Note: the PDK is modified. The flow below ran on ASAP7 with modified .lib files, in which the cells' delays, pin capacitances and power were randomly rescaled. The results are therefore not those of the original ASAP7. The other PDK files (.lef, .gds, wire RC) are unchanged.

<file path="config.mk">
export PLATFORM = asap7
export DESIGN_NAME = lt_arbiter
export DESIGN_NICKNAME = d
export VERILOG_FILES = /design/src/rtl/lt_arbiter.sv
export SDC_FILE = /design/constraint.sdc
export NUM_CORES = 1
export LEC_CHECK = 0
export ABC_AREA = 1
export BC_NLDM_LIB_FILES = /design/modified/asap7sc7p5t_AO_RVT_FF_nldm_211120.lib /design/modified/asap7sc7p5t_INVBUF_RVT_FF_nldm_220122.lib /design/modified/asap7sc7p5t_OA_RVT_FF_nldm_211120.lib /design/modified/asap7sc7p5t_SIMPLE_RVT_FF_nldm_211120.lib /design/modified/asap7sc7p5t_SEQ_RVT_FF_nldm_220123.lib
export BUFFER_PORTS_ARGS = -buffer_cell BUFx2_ASAP7_75t_R
export CORE_ASPECT_RATIO = 1.4
export CORE_MARGIN = 1
export CORE_UTILIZATION = 40
export CORNER = BC
export CTS_BUF_LIST = BUFx8_ASAP7_75t_R
export DETAILED_ROUTE_END_ITERATION = 6
export PLACE_DENSITY = 0.62
export SLEW_MARGIN = 5
export SYNTH_ARGS = -nofsm -noshare
export SYNTH_HDL_FRONTEND = slang
export SYNTH_SLANG_ARGS = --single-unit
</file>
<file path="constraint.sdc">
# times in ps, capacitances in fF
create_clock -name clk -period 213 [get_ports clk]
set_input_delay 10.65 -clock clk [delete_from_list [all_inputs] [get_ports clk]]
set_output_delay 10.65 -clock clk [all_outputs]
set_load 1 [all_outputs]
</file>
<file path="src/rtl/lt_arbiter.sv">
// lt_arbiter: two requesters share one WIDTH-bit less-than unit.
// Define LT_UNSIGNED_EN to add per-request unsigned-compare inputs.
module lt_arbiter #(
  parameter int WIDTH = 32
) (
  input  logic             clk,
  input  logic             rst_n,
  input  logic             req0_valid,
  input  logic [WIDTH-1:0] req0_a,
  input  logic [WIDTH-1:0] req0_b,
`ifdef LT_UNSIGNED_EN
  input  logic             req0_uns,
  input  logic             req1_uns,
`endif
  output logic             req0_ready,
  input  logic             req1_valid,
  input  logic [WIDTH-1:0] req1_a,
  input  logic [WIDTH-1:0] req1_b,
  output logic             req1_ready,
  output logic             resp_valid,
  output logic             resp_id,
  output logic [31:0]      resp_lt,
  input  logic             resp_ready,
  output logic [15:0]      done_cnt
);

  typedef enum logic [1:0] {
    IDLE,
    CMP,
    RESP
  } state_t;

  state_t           state;
  state_t           state_nx;
  logic             last_grant;
  logic             gnt;
  logic             idle_ok;
  logic             hs;
  logic [WIDTH-1:0] op_a;
  logic [WIDTH-1:0] op_b;
  logic             lt_bit;
  logic             sgn_lt;

`ifdef LT_UNSIGNED_EN
  logic             op_uns;
  logic [WIDTH:0]   diff;
`else
  logic [WIDTH-1:0] diff;
`endif

  // Round-robin pick: a tie goes to whoever did not win last time.
  always_comb begin
    gnt = 1'b0;
    unique case (1'b1)
      req0_valid && req1_valid: gnt = ~last_grant;
      !req0_valid && req1_valid: gnt = 1'b1;
      default: gnt = 1'b0;
    endcase
  end

  assign idle_ok    = rst_n && (state == IDLE);
  assign req0_ready = idle_ok && req0_valid && !gnt;
  assign req1_ready = idle_ok && req1_valid && gnt;
  assign hs         = req0_ready || req1_ready;
  assign resp_valid = (state == RESP);

  // Shared compare: sign bits decide when they differ, else the sign
  // of the difference; the extra borrow bit gives the unsigned result.
  always_comb begin
`ifdef LT_UNSIGNED_EN
    diff = {1'b0, op_a} - {1'b0, op_b};
`else
    diff = op_a - op_b;
`endif
    if (op_a[WIDTH-1] != op_b[WIDTH-1])
      sgn_lt = op_a[WIDTH-1];
    else
      sgn_lt = diff[WIDTH-1];
`ifdef LT_UNSIGNED_EN
    lt_bit = op_uns ? diff[WIDTH] : sgn_lt;
`else
    lt_bit = sgn_lt;
`endif
  end

  // Next-state sequencing IDLE -> CMP -> RESP -> IDLE.
  always_comb begin
    state_nx = state;
    unique case (state)
      IDLE: if (hs) state_nx = CMP;
      CMP:  state_nx = RESP;
      RESP: if (resp_ready) state_nx = IDLE;
      default: state_nx = IDLE;
    endcase
  end

  // FSM state register.
  always_ff @(posedge clk or negedge rst_n) begin
    if (!rst_n) state <= IDLE;
    else        state <= state_nx;
  end

  // Operand capture, result register and completion counter.
  always_ff @(posedge clk or negedge rst_n) begin
    if (!rst_n) begin
      op_a       <= '0;
      op_b       <= '0;
`ifdef LT_UNSIGNED_EN
      op_uns     <= 1'b0;
`endif
      resp_id    <= 1'b0;
      resp_lt    <= 32'h0;
      last_grant <= 1'b1;
      done_cnt   <= 16'h0;
    end else begin
      if (hs) begin
        op_a       <= gnt ? req1_a : req0_a;
        op_b       <= gnt ? req1_b : req0_b;
`ifdef LT_UNSIGNED_EN
        op_uns     <= gnt ? req1_uns : req0_uns;
`endif
        resp_id    <= gnt;
        last_grant <= gnt;
      end
      if (state == CMP)
        resp_lt <= {31'h0, lt_bit};
      if (state == RESP && resp_ready)
        done_cnt <= done_cnt + 16'h1;
    end
  end

endmodule

</file>
<file path="asap7_excerpts/config.mk">
# From asap7/config.mk (excerpt)
# The design's config.mk overrides what is set with ?=.
export DONT_USE_CELLS          = *x1p*_ASAP7* *xp*_ASAP7*
export DONT_USE_CELLS          += SDF* ICG*
export IO_PLACER_H             ?= M4
export IO_PLACER_V             ?= M5
export PLACE_DENSITY ?= 0.60
export MIN_ROUTING_LAYER       ?= M2
export MIN_CLK_ROUTING_LAYER   ?= M4
export MAX_ROUTING_LAYER       ?= M7
</file>
<file path="asap7_excerpts/tech.lef">
# From asap7/lef/asap7_tech_1x_201209.lef (excerpt)
LAYER M1
  TYPE ROUTING ;
  DIRECTION VERTICAL ;
  PITCH 0.036 ;
  WIDTH 0.018 ;
END M1
LAYER M2
  TYPE ROUTING ;
  DIRECTION HORIZONTAL ;
  WIDTH 0.018 ;
  PITCH 0.045 0.036 ;
END M2
LAYER M3
  TYPE ROUTING ;
  DIRECTION VERTICAL ;
  PITCH 0.036 ;
  WIDTH 0.018 ;
END M3
LAYER M4
  TYPE ROUTING ;
  DIRECTION HORIZONTAL ;
  PITCH 0.048 ;
  WIDTH 0.024 ;
END M4
LAYER M5
  TYPE ROUTING ;
  DIRECTION VERTICAL ;
  PITCH 0.048 ;
  WIDTH 0.024 ;
END M5
LAYER M6
  TYPE ROUTING ;
  DIRECTION HORIZONTAL ;
  PITCH 0.064 ;
  WIDTH 0.032 ;
END M6
LAYER M7
  TYPE ROUTING ;
  DIRECTION VERTICAL ;
  PITCH 0.064 ;
  WIDTH 0.032 ;
  TYPE ROUTING ;
  DIRECTION VERTICAL ;
END M7
# From asap7/lef/asap7sc7p5t_28_R_1x_220121a.lef (excerpt)
SITE asap7sc7p5t
  CLASS CORE ;
  SIZE 0.054 BY 0.270 ;
END asap7sc7p5t
</file>
<file path="asap7_excerpts/setRC.tcl">
# From asap7/setRC.tcl (excerpt)
# Resistance in kohm and capacitance in fF, per um of wire. Final timing uses extracted values instead.
set_layer_rc -layer M2 -resistance 4.62311E-02 -capacitance 1.84542E-01
set_layer_rc -layer M3 -resistance 3.63251E-02 -capacitance 1.53955E-01
set_layer_rc -layer M4 -resistance 2.03083E-02 -capacitance 1.89434E-01
set_layer_rc -layer M5 -resistance 1.93005E-02 -capacitance 1.71593E-01
set_layer_rc -layer M6 -resistance 1.18619E-02 -capacitance 1.76146E-01
set_layer_rc -layer M7 -resistance 1.25311E-02 -capacitance 1.47030E-01
set_wire_rc -signal -resistance 3.23151E-02 -capacitance 1.73323E-01
set_wire_rc -clock -resistance 5.13971E-02 -capacitance 1.44549E-01
</file>
<file path="asap7_excerpts/modified/cells.lib">
/* modified .lib: these are not the original PDK's values */
/* Excerpt of the modified library that the flow read. Cells: for some kinds of gate, the type with
   the most total area after synthesis (run 1). Some cells of the worst setup path after layout (run
   1) are included. Some of that path's arcs have their delay table, with only the index points near
   the path's slews and loads. The other tables are samples, cut to their first index points. All
   files have the units and conditions of the first. Everything else is left out. */
/* /design/modified/asap7sc7p5t_AO_RVT_FF_nldm_211120.lib (modified) */
library (asap7sc7p5t_AO_RVT_FF_nldm_211120) {
  delay_model : table_lookup;
  capacitive_load_unit (1,ff);
  leakage_power_unit : "1pW";
  time_unit : "1ps";
  voltage_unit : "1V";
  input_threshold_pct_fall : 50;
  input_threshold_pct_rise : 50;
  nom_voltage : 0.77;
  output_threshold_pct_fall : 50;
  output_threshold_pct_rise : 50;
  slew_lower_threshold_pct_fall : 10;
  slew_lower_threshold_pct_rise : 10;
  slew_upper_threshold_pct_fall : 90;
  slew_upper_threshold_pct_rise : 90;
  lu_table_template (delay_template_7x7_x1) {
    variable_1 : input_net_transition;
    variable_2 : total_output_net_capacitance;
  }
  power_lut_template (power_template_7x7_x1) {
    variable_1 : input_transition_time;
    variable_2 : total_output_net_capacitance;
  }
  cell (AO21x1_ASAP7_75t_R) {
    area : 0.08748;
    leakage_power () {
      value : 61.5113;
    }
    pin (Y) {
      direction : output;
      function : "(A1 * A2) + (B)";
      timing () {
        related_pin : "A2";
        timing_sense : positive_unate;
        timing_type : combinational;
        cell_rise (delay_template_7x7_x1) {
          index_1 ("5, 10, 20, 40, 80, 160");
          index_2 ("0.72, 1.44, 2.88");
          values ( \
            "13.7535, 16.2736, 20.7879", \
            "15.288, 17.8047, 22.3235", \
            "17.6971, 20.2754, 24.826", \
            "20.6934, 23.2569, 27.8754", \
            "24.7439, 27.3548, 31.9351", \
            "29.7432, 32.5554, 37.2692" \
          );
        }
      }
      internal_power () {
        related_pin : "B";
        when : "(!A1 * !A2)";
        rise_power (power_template_7x7_x1) {
          index_1 ("5, 10, 20");
          index_2 ("0.72, 1.44, 2.88");
          values ( \
            "0.134528, 0.140857, 0.146345", \
            "0.128069, 0.133276, 0.138957", \
            "0.124286, 0.129007, 0.135006" \
          );
        }
      }
    }
    pin (A1) {
      direction : input;
      capacitance : 0.520807;
      rise_capacitance : 0.520807;
      fall_capacitance : 0.513741;
    }
    pin (A2) {
      direction : input;
      capacitance : 0.532705;
      rise_capacitance : 0.532705;
      fall_capacitance : 0.532561;
    }
    pin (B) {
      direction : input;
      capacitance : 0.532949;
      rise_capacitance : 0.526527;
      fall_capacitance : 0.532949;
    }
  }
}
/* /design/modified/asap7sc7p5t_INVBUF_RVT_FF_nldm_220122.lib (modified) */
library (asap7sc7p5t_INVBUF_RVT_FF_nldm_211120) {
  lu_table_template (delay_template_7x7_x1) {
    variable_1 : input_net_transition;
    variable_2 : total_output_net_capacitance;
  }
  cell (BUFx2_ASAP7_75t_R) {
    area : 0.0729;
    leakage_power () {
      value : 48.708;
    }
    pin (Y) {
      direction : output;
      function : "A";
      timing () {
        related_pin : "A";
        timing_sense : positive_unate;
        timing_type : combinational;
        cell_rise (delay_template_7x7_x1) {
          index_1 ("10, 20");
          index_2 ("1.44, 2.88");
          values ( \
            "17.1062, 19.8515", \
            "20.3582, 23.0862" \
          );
        }
      }
    }
    pin (A) {
      direction : input;
      capacitance : 0.473174;
      rise_capacitance : 0.473174;
      fall_capacitance : 0.472899;
    }
  }
  cell (INVx1_ASAP7_75t_R) {
    area : 0.04374;
    leakage_power () {
      value : 17.2866;
    }
    pin (Y) {
      direction : output;
      function : "!A";
    }
    pin (A) {
      direction : input;
      capacitance : 0.779436;
      rise_capacitance : 0.779393;
      fall_capacitance : 0.779436;
    }
  }
  cell (INVx2_ASAP7_75t_R) {
    area : 0.05832;
    pin (Y) {
      direction : output;
      function : "!A";
      timing () {
        related_pin : "A";
        timing_sense : negative_unate;
        timing_type : combinational;
        cell_rise (delay_template_7x7_x1) {
          index_1 ("10, 20, 40");
          index_2 ("1.44, 2.88");
          values ( \
            "5.46138, 7.42046", \
            "7.18529, 9.79872", \
            "9.55086, 13.0075" \
          );
        }
      }
    }
    pin (A) {
      direction : input;
      capacitance : 1.50531;
      rise_capacitance : 1.50422;
      fall_capacitance : 1.50531;
    }
  }
}
/* /design/modified/asap7sc7p5t_OA_RVT_FF_nldm_211120.lib (modified) */
library (asap7sc7p5t_OA_RVT_FF_nldm_211120) {
  lu_table_template (delay_template_7x7_x1) {
    variable_1 : input_net_transition;
    variable_2 : total_output_net_capacitance;
  }
  cell (OA21x2_ASAP7_75t_R) {
    area : 0.10206;
    pin (Y) {
      direction : output;
      function : "(A1 * B) + (A2 * B)";
      timing () {
        related_pin : "A2";
        timing_sense : positive_unate;
        timing_type : combinational;
        cell_fall (delay_template_7x7_x1) {
          index_1 ("10, 20");
          index_2 ("2.88, 5.76, 11.52");
          values ( \
            "25.6952, 30.8038, 39.7868", \
            "29.4297, 34.5267, 43.4781" \
          );
        }
      }
    }
    pin (A1) {
      direction : input;
      capacitance : 0.624541;
      rise_capacitance : 0.616221;
      fall_capacitance : 0.624541;
    }
    pin (A2) {
      direction : input;
      capacitance : 0.654975;
      rise_capacitance : 0.654975;
      fall_capacitance : 0.654905;
    }
    pin (B) {
      direction : input;
      capacitance : 0.642684;
      rise_capacitance : 0.642684;
      fall_capacitance : 0.635545;
    }
  }
  cell (OAI21x1_ASAP7_75t_R) {
    area : 0.11664;
    leakage_power () {
      value : 40.2928;
    }
    pin (Y) {
      direction : output;
      function : "(!A1 * !A2) + (!B)";
    }
    pin (A1) {
      direction : input;
      capacitance : 1.2516;
      rise_capacitance : 1.2516;
      fall_capacitance : 1.23717;
    }
    pin (A2) {
      direction : input;
      capacitance : 1.08971;
      rise_capacitance : 1.08839;
      fall_capacitance : 1.08971;
    }
    pin (B) {
      direction : input;
      capacitance : 1.39268;
      rise_capacitance : 1.39205;
      fall_capacitance : 1.39268;
    }
  }
}
/* /design/modified/asap7sc7p5t_SIMPLE_RVT_FF_nldm_211120.lib (modified) */
library (asap7sc7p5t_SIMPLE_RVT_FF_nldm_250407) {
  lu_table_template (delay_template_7x7) {
    variable_1 : input_net_transition;
    variable_2 : total_output_net_capacitance;
  }
  power_lut_template (power_template_7x7) {
    variable_1 : input_transition_time;
    variable_2 : total_output_net_capacitance;
  }
  cell (AND2x2_ASAP7_75t_R) {
    area : 0.08748;
    cell_leakage_power : 44.7809;
    leakage_power () {
      value : 44.7809;
    }
    pin (Y) {
      direction : output;
      function : "(A * B)";
      timing () {
        related_pin : "A";
        timing_sense : positive_unate;
        timing_type : combinational;
        cell_rise (delay_template_7x7) {
          index_1 ("5, 10, 20");
          index_2 ("1.44, 2.88");
          values ( \
            "10.7017, 12.5341", \
            "11.416, 13.2467", \
            "12.6908, 14.5312" \
          );
        }
      }
    }
    pin (A) {
      direction : input;
      capacitance : 0.684288;
      rise_capacitance : 0.684288;
      fall_capacitance : 0.670626;
    }
    pin (B) {
      direction : input;
      capacitance : 0.698183;
      rise_capacitance : 0.697128;
      fall_capacitance : 0.698183;
    }
  }
  cell (NAND2x1_ASAP7_75t_R) {
    area : 0.08748;
    cell_leakage_power : 64.9903;
    leakage_power () {
      value : 64.9903;
    }
    pin (Y) {
      direction : output;
      function : "(!A) + (!B)";
      timing () {
        related_pin : "A";
        timing_sense : negative_unate;
        timing_type : combinational;
        cell_rise (delay_template_7x7) {
          index_1 ("5, 10, 20");
          index_2 ("0.72, 1.44, 2.88");
          values ( \
            "9.38348, 11.8062, 16.5157", \
            "11.3667, 13.8039, 18.5454", \
            "14.8761, 17.776, 22.7044" \
          );
        }
      }
    }
    pin (A) {
      direction : input;
      capacitance : 0.971082;
      rise_capacitance : 0.971082;
      fall_capacitance : 0.940779;
    }
    pin (B) {
      direction : input;
      capacitance : 0.972495;
      rise_capacitance : 0.971046;
      fall_capacitance : 0.972495;
    }
  }
  cell (NOR2x1_ASAP7_75t_R) {
    area : 0.08748;
    cell_leakage_power : 27.5237;
    leakage_power () {
      value : 27.5237;
    }
    pin (Y) {
      direction : output;
      function : "(!A * !B)";
      timing () {
        related_pin : "A";
        timing_sense : negative_unate;
        timing_type : combinational;
        cell_rise (delay_template_7x7) {
          index_1 ("5, 10, 20");
          index_2 ("0.72, 1.44, 2.88");
          values ( \
            "5.21697, 6.66946, 9.51034", \
            "6.15405, 7.6529, 10.508", \
            "7.36131, 9.14835, 12.3208" \
          );
        }
      }
      internal_power () {
        related_pin : "B";
        rise_power (power_template_7x7) {
          index_1 ("5, 10");
          index_2 ("0.72, 1.44");
          values ( \
            "0.501188, 0.512771", \
            "0.488311, 0.497916" \
          );
        }
      }
    }
    pin (A) {
      direction : input;
      capacitance : 1.1657;
      rise_capacitance : 1.12644;
      fall_capacitance : 1.1657;
    }
    pin (B) {
      direction : input;
      capacitance : 1.18148;
      rise_capacitance : 1.18148;
      fall_capacitance : 1.17939;
    }
  }
  cell (OR4x1_ASAP7_75t_R) {
    area : 0.10206;
    cell_leakage_power : 59.4124;
    leakage_power () {
      value : 59.4124;
    }
    pin (Y) {
      direction : output;
      function : "(A) + (B) + (C) + (D)";
      timing () {
        related_pin : "A";
        timing_sense : positive_unate;
        timing_type : combinational;
        cell_rise (delay_template_7x7) {
          index_1 ("5, 10, 20");
          index_2 ("0.72, 1.44, 2.88");
          values ( \
            "8.86081, 10.6903, 14.1214", \
            "10.1269, 11.9586, 15.3997", \
            "11.8721, 13.7403, 17.2108" \
          );
        }
      }
    }
    pin (A) {
      direction : input;
      capacitance : 0.630653;
      rise_capacitance : 0.630653;
      fall_capacitance : 0.629165;
    }
    pin (B) {
      direction : input;
      capacitance : 0.589099;
      rise_capacitance : 0.578058;
      fall_capacitance : 0.589099;
    }
    pin (C) {
      direction : input;
      capacitance : 0.587841;
      rise_capacitance : 0.575679;
      fall_capacitance : 0.587841;
    }
    pin (D) {
      direction : input;
      capacitance : 0.605225;
      rise_capacitance : 0.592003;
      fall_capacitance : 0.605225;
    }
  }
  cell (TIEHIx1_ASAP7_75t_R) {
    area : 0.04374;
    cell_leakage_power : 0.518908;
    leakage_power () {
      value : 0.518908;
    }
    pin (H) {
      direction : output;
      function : "1";
    }
  }
  cell (XOR2x2_ASAP7_75t_R) {
    area : 0.16038;
    cell_leakage_power : 82.0144;
    leakage_power () {
      value : 82.0144;
    }
    pin (Y) {
      direction : output;
      function : "(A * !B) + (!A * B)";
      timing () {
        related_pin : "A";
        timing_sense : non_unate;
        timing_type : combinational;
        cell_rise (delay_template_7x7) {
          index_1 ("5, 10");
          index_2 ("1.44, 2.88");
          values ( \
            "24.175, 26.8806", \
            "25.7107, 28.4206" \
          );
        }
      }
    }
    pin (A) {
      direction : input;
      capacitance : 1.16512;
      rise_capacitance : 1.0749;
      fall_capacitance : 1.16512;
    }
    pin (B) {
      direction : input;
      capacitance : 1.26564;
      rise_capacitance : 1.26564;
      fall_capacitance : 1.25798;
    }
  }
}
/* /design/modified/asap7sc7p5t_SEQ_RVT_FF_nldm_220123.lib (modified) */
library (asap7sc7p5t_SEQ_RVT_FF_nldm_220123) {
  lu_table_template (delay_template_7x7) {
    variable_1 : input_net_transition;
    variable_2 : total_output_net_capacitance;
  }
  power_lut_template (passive_power_template_7x1) {
    variable_1 : input_transition_time;
  }
  cell (DFFASRHQNx1_ASAP7_75t_R) {
    area : 0.37908;
    leakage_power () {
      value : 133.47;
    }
    pin (QN) {
      direction : output;
      function : "IQN";
      timing () {
        related_pin : "CLK";
        timing_sense : non_unate;
        timing_type : rising_edge;
        cell_fall (delay_template_7x7) {
          index_1 ("10, 20");
          index_2 ("0.72, 1.44");
          values ( \
            "41.099, 45.3361", \
            "44.1253, 48.3558" \
          );
        }
      }
    }
    pin (CLK) {
      direction : input;
      capacitance : 0.523278;
      rise_capacitance : 0.523278;
      fall_capacitance : 0.523076;
      internal_power () {
        when : "(!D * !RESETN * !SETN * !QN)";
        rise_power (passive_power_template_7x1) {
          index_1 ("5, 10, 20");
          values ( \
            "0.41478, 0.408778, 0.402965" \
          );
        }
      }
    }
    pin (D) {
      direction : input;
      capacitance : 0.648366;
      rise_capacitance : 0.648366;
      fall_capacitance : 0.645331;
    }
    pin (RESETN) {
      direction : input;
      capacitance : 0.835025;
      rise_capacitance : 0.835025;
      fall_capacitance : 0.832315;
    }
    pin (SETN) {
      direction : input;
      capacitance : 1.21104;
      rise_capacitance : 1.20859;
      fall_capacitance : 1.21104;
    }
    ff (IQN,IQNN) {
      clear : "!SETN";
      clocked_on : "CLK";
      next_state : "!D";
      preset : "!RESETN";
    }
  }
}
</file>
(results with the modified .lib)
==> The excerpt's cells in the synthesized netlist (run 1) <==
{ "synth_cells_by_type": {"columns": ["cell", "count", "area_um2"], "rows": [
  ["DFFASRHQNx1", 85, 32.222],
  ["AO21x1", 121, 10.585],
  ["NOR2x1", 114, 9.973],
  ["AND2x2", 80, 6.998],
  ["XOR2x2", 27, 4.330],
  ["INVx1", 92, 4.024],
  ["BUFx2", 49, 3.572],
  ["NAND2x1", 15, 1.312],
  ["OAI21x1", 6, 0.700],
  ["OA21x2", 4, 0.408],
  ["OR4x1", 1, 0.102],
  ["INVx2", 1, 0.058],
  ["TIEHIx1", 1, 0.044],
  ["types not in the excerpt (12)", 107, 10.731],
  ["all cells", 703, 85.060]
]} }

==> Cell delays on the worst setup path of the routed design (run 1) <==
Loads are pin plus wire capacitance. Wire resistance can move a delay away from a plain table lookup.
{ "layout_launch": {"path_type": "register -> register", "launch_clk_at_ps": 47.9} }
{ "layout_path_arcs": {"columns": ["cell", "arc", "edges", "input_wire_delay_ps", "in_slew_ps", "load_fF", "arc_delay_ps"], "rows": [
  ["DFFASRHQNx1", "CLK -> QN", "rise -> fall", 0.0, 14.7, 1.33, 46.1],
  ["OA21x2", "A2 -> Y", "fall -> fall", 0.1, 19.8, 3.85, 31.0],
  ["INVx2", "A -> Y", "fall -> rise", 0.2, 18.0, 1.95, 7.6],
  ["BUFx6f", "A -> Y", "rise -> rise", 0.2, 9.4, 45.09, 31.1],
  ["AO21x1", "A2 -> Y", "rise -> rise", 23.8, 95.1, 0.76, 25.8],
  ["BUFx2", "A -> Y", "rise -> rise", 0.1, 10.7, 0.69, 15.9],
  ["AO21x1", "A2 -> Y", "rise -> rise", 0.1, 6.5, 0.70, 14.1]
]} }
{ "layout_capture": {"t_arrival_ps": 244.1, "required_time_ps": 246.4, "slack_ps": 2.3} }

(results with the modified .lib)
==> results of run 1 <==
metrics by stage:
stage               setup WS [ps]  utilization  instances  TNS (ps)
global route               -4.565       0.5453       1195    -9.121
finish                      2.296       0.5453       1195         0
floorplan                   25.20            -        817         0
CTS                        0.6102       0.5439       1193         0
global placement            22.94       0.4833       1042         0
detailed placement          20.64       0.4833       1042         0
area by class of cell:
| cell class | instances | area (um^2) | share of cell area |
|---|---|---|---|
| multi-input combinational | 457 | 43.13 | 0.3793 |
| inverter | 93 | 4.126 | 0.03629 |
| clock inverter | 5 | 0.3353 | 0.002949 |
| tie | 116 | 5.074 | 0.04463 |
| tap | 126 | 3.674 | 0.03232 |
| clock buffer | 10 | 1.750 | 0.01539 |
| timing repair buffer | 303 | 23.39 | 0.2057 |
| sequential | 85 | 32.22 | 0.2834 |
sequential cells by signal (all words and copies together), names as in the netlist:
signal	count
done_cnt	16
last_grant	1
op_a	32
op_b	32
resp_id	1
resp_lt	1
state	2
routing by layer:
metal	part of all wire	vias up	global-route usage
M1	-	2785	-
M2	0.35	3502	0.1628
M3	0.50	339	0.1764
M4	0.083	116	0.02400
M5	0.070	0	0.04044
M6	0	0	0
M7	0	-	0
final timing paths:
| check | from | end | depth (start not counted) | slack (ps) |
|---|---|---|---|---|
| max in group asynchronous | rst_n | last_grant | 3 | 142 |
| hold reg to reg | resp_lt[0] | resp_lt[0] | 3 | 47 |
| setup / recovery | last_grant | op_b[22] | 6 | 2 |
| hold / removal | req1_a[26] | op_a[26] | 4 | 2 |
| min in group asynchronous | rst_n | op_b[27] | 3 | 6 |
| setup reg to reg | last_grant | op_b[22] | 6 | 2 |
report_power, final:
| group | internal (W) | total (W) | leakage, nW | switching [W] |
|---|---|---|---|---|
| logic | 0.00114 | 0.00214 | 28.3 | 0.000993 |
| clock network | 0.000269 | 0.000488 | 0.965 | 0.000219 |
| registers | 0.00113 | 0.00139 | 6.66 | 0.000255 |
| total | 0.00254 | 0.00401 | 35.9 | 0.00147 |
tightest hold or removal path, stage by stage:
cell	delay, ps
BUFx2	12
AND2x2	9
AO21x1	15
AO21x1	17
kinds of logic after synthesis:
logic type                after synthesis  synth area share
AOI/OAI and AO/OA                     151            0.1647
xor gates and xnor gates               30           0.05656
buffers and inverters                 159            0.1133
DFF                                    85            0.3788
other                                   2          0.001028
and+or+nand+nor                       276            0.2856
placed cells by master, fill, tap and decap left out, drive strengths merged:
cell / n
AND2: 80
AND3: 61
AND4: 4
AO21: 130
AOI21: 7
AOI22: 4
BUF: 313
DFFASRHQN: 85
INV: 98
NAND2: 15
NOR2: 114
NOR3: 1
OA21: 4
OAI21: 6
OR4: 1
TIEHI: 85
TIELO: 31
XNOR2: 3
XOR2: 27
timing repair:
item / 4_1_cts / 5_1_grt
setup endpoints to repair: 2 / 3
cloned: 2 / 0
endpoints found under the hold margin: 79 / 1
setup buffers: 5 / 1
gates resized for setup: 12 / 3
pin swaps: 2 / 2
hold buffers: 129 / 1
==> results.cfg, run 1 <==
[outcome]
status = finished clean

[setup_path]
path_class = flop to flop
critPathRequiredTime_ps = 246
end_kind = flop
path_max_fanout = 64
crit_arrival_ps = 244
crit_family = compound AO/OA/AOI/OAI gates
start_kind = flop
critical_path.cell_chain = OA21x2 -> INVx2 -> BUFx6f -> AO21x1 -> BUFx2 -> AO21x1
critPathMaxStageDelay_ps = 46
cp_slowest_cell = DFFASRHQNx1
cp_common_cell = AO21x1
crit_buf_inv = 3

[clock_network]
clockRootBuffer = BUFx8
clkSinkCount = 85
cts_buffers = 9
clock_path_buffers = 2
cts_tree = done
clk_pin_slew_ps = 15
clk_latency_ps = 49
htreeDepth = 3

[routing]
drc_errors = 0
drt-m2-wl_um = 630
wl_m3_um = 899
drt-initial-drc-count = 79
wl_m4_um = 150
wire_per_inst_um = 1.512
viasPerCell = 5.642
dr.pass1.iters = 4
vias = 6742
drtAntennaViolNets = 0
drt-total-wl_um = 1807

[synthesis]
synth_top_area_frac = 0.3788
async_flop_share = 1.000
synth_cell_type_count = 25
ys.flop_type = DFFASRHQNx1
synth.top_cells.by_count = AO21x1 (121), NOR2x1 (114), INVx1 (92)
netlist_area_um2 = 85.06
yosysMostFrequentCell = AO21x1
yosys_warnings = 1
synth_top_area_cell = DFFASRHQNx1
ys_ff_latch = 85
synth-seq-area-share = 0.3788
syn_area_per_cell_um2 = 0.1210
syn_inst = 703
yosys-top-cells-area = DFFASRHQNx1 (38%), AO21x1 (12%), NOR2x1 (12%)

[power]
power_leakage_nw = 35.95
pwr_density_cell_nw_per_um2 = 35270
peakVddDrop_mv = 7.858
p_total_w = 0.004011

[floorplan]
core_um2 = 208.5
io_pins = 185
die_h_um = 19.25
start_util = 0.4079
dieArea_um2 = 275.8
die_w_um = 14.32
core.rowCount = 63

[placement]
placed_area_um2 = 100.8
io_buffers = 153
globalplace.congestion = 0.5248
dp_hpwl_um = 1285

[sta]
whs_ps = 1.972
rsz0062_at_grt = true
report.final.slew_viol_count = 0
layout_min_cycle_time_ps = 210.7
hold_viol_final = 0
fin_crit_sh = 0.9892
worstMarginPinSlew_ps = 134.0
fmax_mhz = 4746
max_slew_margin = 0.5813
finalClockSkew_ps = 3.569
finalSetupViolations = 0

[job]
drv_cap = 0

[finish]
stdcell_area_um2 = 113.7
fin_nets = 1198
num-fill-cells = 1271
num_antenna_cells = 0
drive_gt1_frac = 0.4153
syn2layout_area_growth_pct = 33.66

[global_routing]
grt_use_total = 0.08261
grt_pass1_vias = 6797
grt_max_degree = 75
grt_pass1_wl_um = 2971
grt_overflow = 0

[worst_hold_path]
hold_path_class = input port to flop
Note: power is estimated with default switching activity, not from simulation.
==> run 2, diff against run 1 <==
--- a/config.mk
+++ b/config.mk
@@ -9,7 +9,6 @@
 export BC_NLDM_LIB_FILES = /design/modified/asap7sc7p5t_AO_RVT_FF_nldm_211120.lib /design/modified/asap7sc7p5t_INVBUF_RVT_FF_nldm_220122.lib /design/modified/asap7sc7p5t_OA_RVT_FF_nldm_211120.lib /design/modified/asap7sc7p5t_SIMPLE_RVT_FF_nldm_211120.lib /design/modified/asap7sc7p5t_SEQ_RVT_FF_nldm_220123.lib
 export BUFFER_PORTS_ARGS = -buffer_cell BUFx2_ASAP7_75t_R
 export CORE_ASPECT_RATIO = 1.4
-export CORE_MARGIN = 1
 export CORE_UTILIZATION = 40
 export CORNER = BC
 export CTS_BUF_LIST = BUFx8_ASAP7_75t_R
==> constraint.sdc (replaced) <==
# times in ps, capacitances in fF
create_clock -name clk -period 213 [get_ports clk]
set_input_delay 0 -clock clk [delete_from_list [all_inputs] [get_ports clk]]
set_output_delay 0 -clock clk [all_outputs]
set_load 1 [all_outputs]
(results with the modified .lib)
==> results.cfg, run 2 (synthesis results as in run 1) <==
[setup_path]
r2r-end = op_b[4]
path_class = flop to output pin
r2r-start = last_grant
critPathRequiredTime_ps = 213
end_kind = output pin
start_kind = flop
ff2ff_path_depth = 8
crit_arrival_ps = 210
reg2reg_setup_slack_ps = 4
path_max_fanout = 12

[finish]
reg_top3 = op_a x32, op_b x32, done_cnt x16
most-common-layout-cells = BUFx2 (383), AO21x1 (121), NOR2x1 (114)
num-fill-cells = 1235
fin_nets = 1294
layout_commonest_cell = BUFx2
drive_gt1_frac = 0.4618
stdcell_area_um2 = 120.4
num_antenna_cells = 0
syn2layout_area_growth_pct = 41.58

[job]
drv_cap = 0

[power]
swShare = 0.3640
power_frac_clock = 0.120
p_int_w = 0.002582
power_leakage_nw = 37.98
p_sw_w = 0.001477
pwr_density_cell_nw_per_um2 = 33710
p_seq_frac = 0.342
pwr-share-comb = 0.538
peakVddDrop_mv = 7.923

[sta]
worstMarginPinSlew_ps = 137.7
report.final.slew_viol_count = 0
hold_viol_final = 0
finalClockSkew_ps = 3.084
fin_setup_tns_ps = 0
finalSetupViolations = 0
max_slew_margin = 0.5696
layout_min_cycle_time_ps = 209.9
rsz0062_at_grt = true
worst_slack_ps = 3.098
whs_ps = 1.677
fin_crit_sh = 0.9855
fmax_mhz = 4764

[placement]
io_buffers = 153
globalplace.congestion = 0.5248
dp_hpwl_um = 1285
placed_area_um2 = 100.8
pre_cts_slack_ps = 20.64

[floorplan]
core_um2 = 208.5
core.rowCount = 63
die_w_um = 14.32
dieArea_um2 = 275.8
start_util = 0.4079
die_h_um = 19.25
io_pins = 185

[worst_hold_path]
hold_depth = 5
hold_path_class = input port to flop
hp-start = req1_b[27]
hold_path_end = op_b[27]

[routing]
wl_m4_um = 151
drt-total-wl_um = 1938
wire_per_inst_um = 1.501
drtAntennaViolNets = 0
viasPerCell = 5.615
dr.pass1.iters = 4
drt-m2-wl_um = 662
drc_errors = 0
drt-initial-drc-count = 80
wl_m3_um = 994
vias = 7249

[global_routing]
grt_overflow = 0
grt_use_total = 0.08703
grt_pass1_vias = 7287
grt_max_degree = 75
grt_pass1_wl_um = 3137

[clock_network]
clk_pin_slew_ps = 16
cts_buffers = 9
htreeDepth = 3
clkSinkCount = 85
clock_path_buffers = 2
cts_tree = done
clockRootBuffer = BUFx8
clk_latency_ps = 49

[outcome]
status = finished clean
[run 2: through the flow]
step	power [W]	instances	util
CTS	0.004064	1272	0.5705
global placement	0.003371	1042	0.4833
global route	0.004216	1291	0.5776
floorplan	0.003178	817	-
detailed placement	0.003383	1042	0.4833
finish	0.004059	1291	0.5776
[run 2: power groups by stage]
stage	clock network [W]	logic [W]	registers, W
floorplan	0	0.00180	0.00137
global placement	0	0.00196	0.00141
detailed placement	0	0.00197	0.00141
CTS	0.000495	0.00218	0.00139
global route	0.000511	0.00230	0.00141
finish	0.000486	0.00218	0.00139
[run 2: critical path, stage by stage, from the launching register on]
cell and delay (ps):
DFFASRHQNx1 47, OA21x2 25, INVx1 8, OR4x2 31
BUFx16f 23, INVx1 6, BUFx2 16
[run 2: worst max path at each step]
stage               start           end  slack (ps)  depth (start not counted)
3_5_place_dp   last_grant      op_b[28]          21                          7
5_1_grt        last_grant    req1_ready          -3                          6
2_1_floorplan    state[1]  done_cnt[13]          25                          7
6_report       last_grant    req1_ready           3                          6
3_3_place_gp   last_grant      op_b[28]          23                          7
4_1_cts        last_grant    req1_ready         0.5                          6
[run 2: per-layer routing]
metal,share of wire,GRT usage,vias up
M7,0,0,-
M6,0,0,0
M5,0.067,0.04269,0
M4,0.078,0.02443,116
M3,0.51,0.1914,350
M2,0.34,0.1656,3806
M1,-,-,2977
[run 2: layout make-up]
type,instances,area [um^2],area share
clock buffers,10,1.750,0.01453
clock inverters,5,0.3353,0.002784
inverters,93,4.082,0.03390
multi-input cells,457,43.13,0.3581
flip-flops and latches,85,32.22,0.2676
well taps,126,3.674,0.03051
tie cells,116,5.074,0.04213
repair buffers,399,30.17,0.2505
[run 2: timing repair]
action | in CTS | in global routing
hold buffers | 213 | 17
setup endpoints to repair | 2 | 25
setup buffers | 0 | 2
hold endpoints to repair | 155 | 17
pin swaps | 0 | 0
gates resized for setup | 4 | 3
cloned | 2 | 0
==> run 3, diff against run 2 <==
--- a/config.mk
+++ b/config.mk
@@ -13,7 +13,7 @@
 export CORNER = BC
 export CTS_BUF_LIST = BUFx8_ASAP7_75t_R
 export DETAILED_ROUTE_END_ITERATION = 6
-export PLACE_DENSITY = 0.62
+export PLACE_DENSITY = 0.67
 export SLEW_MARGIN = 5
 export SYNTH_ARGS = -nofsm -noshare
 export SYNTH_HDL_FRONTEND = slang
(results with the modified .lib)
==> results.cfg, run 3 (synthesis results as in run 1) <==
[outcome]
status = finished with violations
failed_checks = negative setup slack

[power]
pwr_density_cell_nw_per_um2 = 33540
power_leakage_nw = 39.05
peakVddDrop_mv = 8.238

[setup_path]
cp_slowest_cell = DFFASRHQNx1
crit_arrival_ps = 217
end_kind = output pin
critical_path.cell_chain = AND4x1 -> INVx1 -> BUFx10 -> NOR2x1 -> BUFx2
crit_family = flip-flops
path_max_fanout = 46
critPathMaxStageDelay_ps = 57
path_class = flop to output pin
critPathRequiredTime_ps = 213
start_kind = flop
crit_buf_inv = 3

[sta]
finalClockSkew_ps = 3.345
worstMarginPinSlew_ps = 182.0
max_slew_margin = 0.4311
report.final.slew_viol_count = 0
hold_viol_final = 0
layout_min_cycle_time_ps = 217.2
worst_slack_ps = -4.227
finalSetupViolations = 1
fin_crit_sh = 1.020
fmax_mhz = 4603
whs_ps = 1.849

[routing]
vias = 7156
viasPerCell = 5.500
drt-m2-wl_um = 652
drt-total-wl_um = 1917
topRoutingLayerUsed = M5
drtAntennaViolNets = 0
wl_m4_um = 158
drc_errors = 0
drt-initial-drc-count = 130
wire_per_inst_um = 1.473
wl_m3_um = 983
dr.pass1.iters = 4

[finish]
layout_commonest_cell = BUFx2
syn2layout_area_growth_pct = 43.04
stdcell_area_um2 = 121.7
final_util = 0.5835
reg_top3 = op_a x32, op_b x32, done_cnt x16
most-common-layout-cells = BUFx2 (380), AO21x1 (121), NOR2x1 (114)
fin_nets = 1303
num_antenna_cells = 0
drive_gt1_frac = 0.4672

[clock_network]
clockRootBuffer = BUFx8
clk_latency_ps = 49
htreeDepth = 3
clock_path_buffers = 2
clkSinkCount = 85
cts_buffers = 9
clk_pin_slew_ps = 16
cts_tree = done

[floorplan]
io_pins = 185
dieArea_um2 = 275.8
die_h_um = 19.25
start_util = 0.4079
core.rowCount = 63
die_w_um = 14.32
core_um2 = 208.5

[global_routing]
grt_pass1_wl_um = 3125
grt_overflow = 0
grt_max_degree = 66
grt_pass1_vias = 7111
grt_use_total = 0.08646

[placement]
globalplace.congestion = 0.5360
io_buffers = 153
dp_hpwl_um = 1281
pre_cts_slack_ps = 12.19
placed_area_um2 = 100.9

[job]
drv_cap = 0

[worst_hold_path]
hold_path_class = input port to flop
[run 3: cell count changes in the layout (fill, tap and decap cells not counted), sizes merged]
| cell | previous run | this run |
|---|---|---|
| BUF | 409 | 417 |
| INV | 98 | 100 |
[run 3: tightest hold or removal path, cell delays in order]
cell and delay [ps]:
BUFx2 13, AND2x2 9, AO21x1 12, BUFx2 15, AO21x1 15
[run 3: power by group]
group / internal, W / switching, W
Clock: 0.000249 / 0.000227
Combinational: 0.00121 / 0.00101
Sequential: 0.00113 / 0.000255
[run 3: per-layer routing]
layer / global-route usage / vias to the layer above
M1: - / 2996
M2: 0.1695 / 3661
M3: 0.1889 / 380
M4: 0.02173 / 119
M5: 0.04104 / 0
M6: 0 / 0
M7: 0 / -
[run 3: final timing paths]
check                           slack, ps  cells past startpoint  startpoint            to
worst max-delay path                   -4                      5    state[0]    req0_ready
worst min-delay path                    2                      5  req1_b[23]      op_b[23]
worst max register to register          6                      7  last_grant       op_a[5]
worst min register to register         48                      3  resp_lt[0]    resp_lt[0]
max in group asynchronous             154                      3       rst_n  done_cnt[13]
min in group asynchronous               5                      4       rst_n      op_a[31]
[run 3: per-stage QoR]
step,TNS (ps),cells,total power (W)
floorplan,0,817,0.003178
global placement,0,1043,0.003370
detailed placement,0,1043,0.003387
CTS,0,1274,0.004035
global route,-12.36,1301,0.004239
finish,-4.227,1301,0.004081
[run 3: what timing repair did]
item	4_1_cts	5_1_grt
endpoints found under the setup margin	1	58
hold endpoints to repair	92	14
pin swaps	0	2
hold buffers	213	14
gates resized for setup	5	10
cloned	2	1
setup buffers	0	12
[run 3: area by class of cell]
| cell class | count | area [um^2] |
|---|---|---|
| Clock buffer | 9 | 1.575 |
| Clock inverter | 7 | 0.4811 |
| Fill cell | 1135 | 86.84 |
| Inverter | 93 | 4.112 |
| Multi-Input combinational cell | 457 | 43.13 |
| Sequential cell | 85 | 32.22 |
| Tap cell | 126 | 3.674 |
| Tie cell | 116 | 5.074 |
| Timing Repair Buffer | 408 | 31.41 |
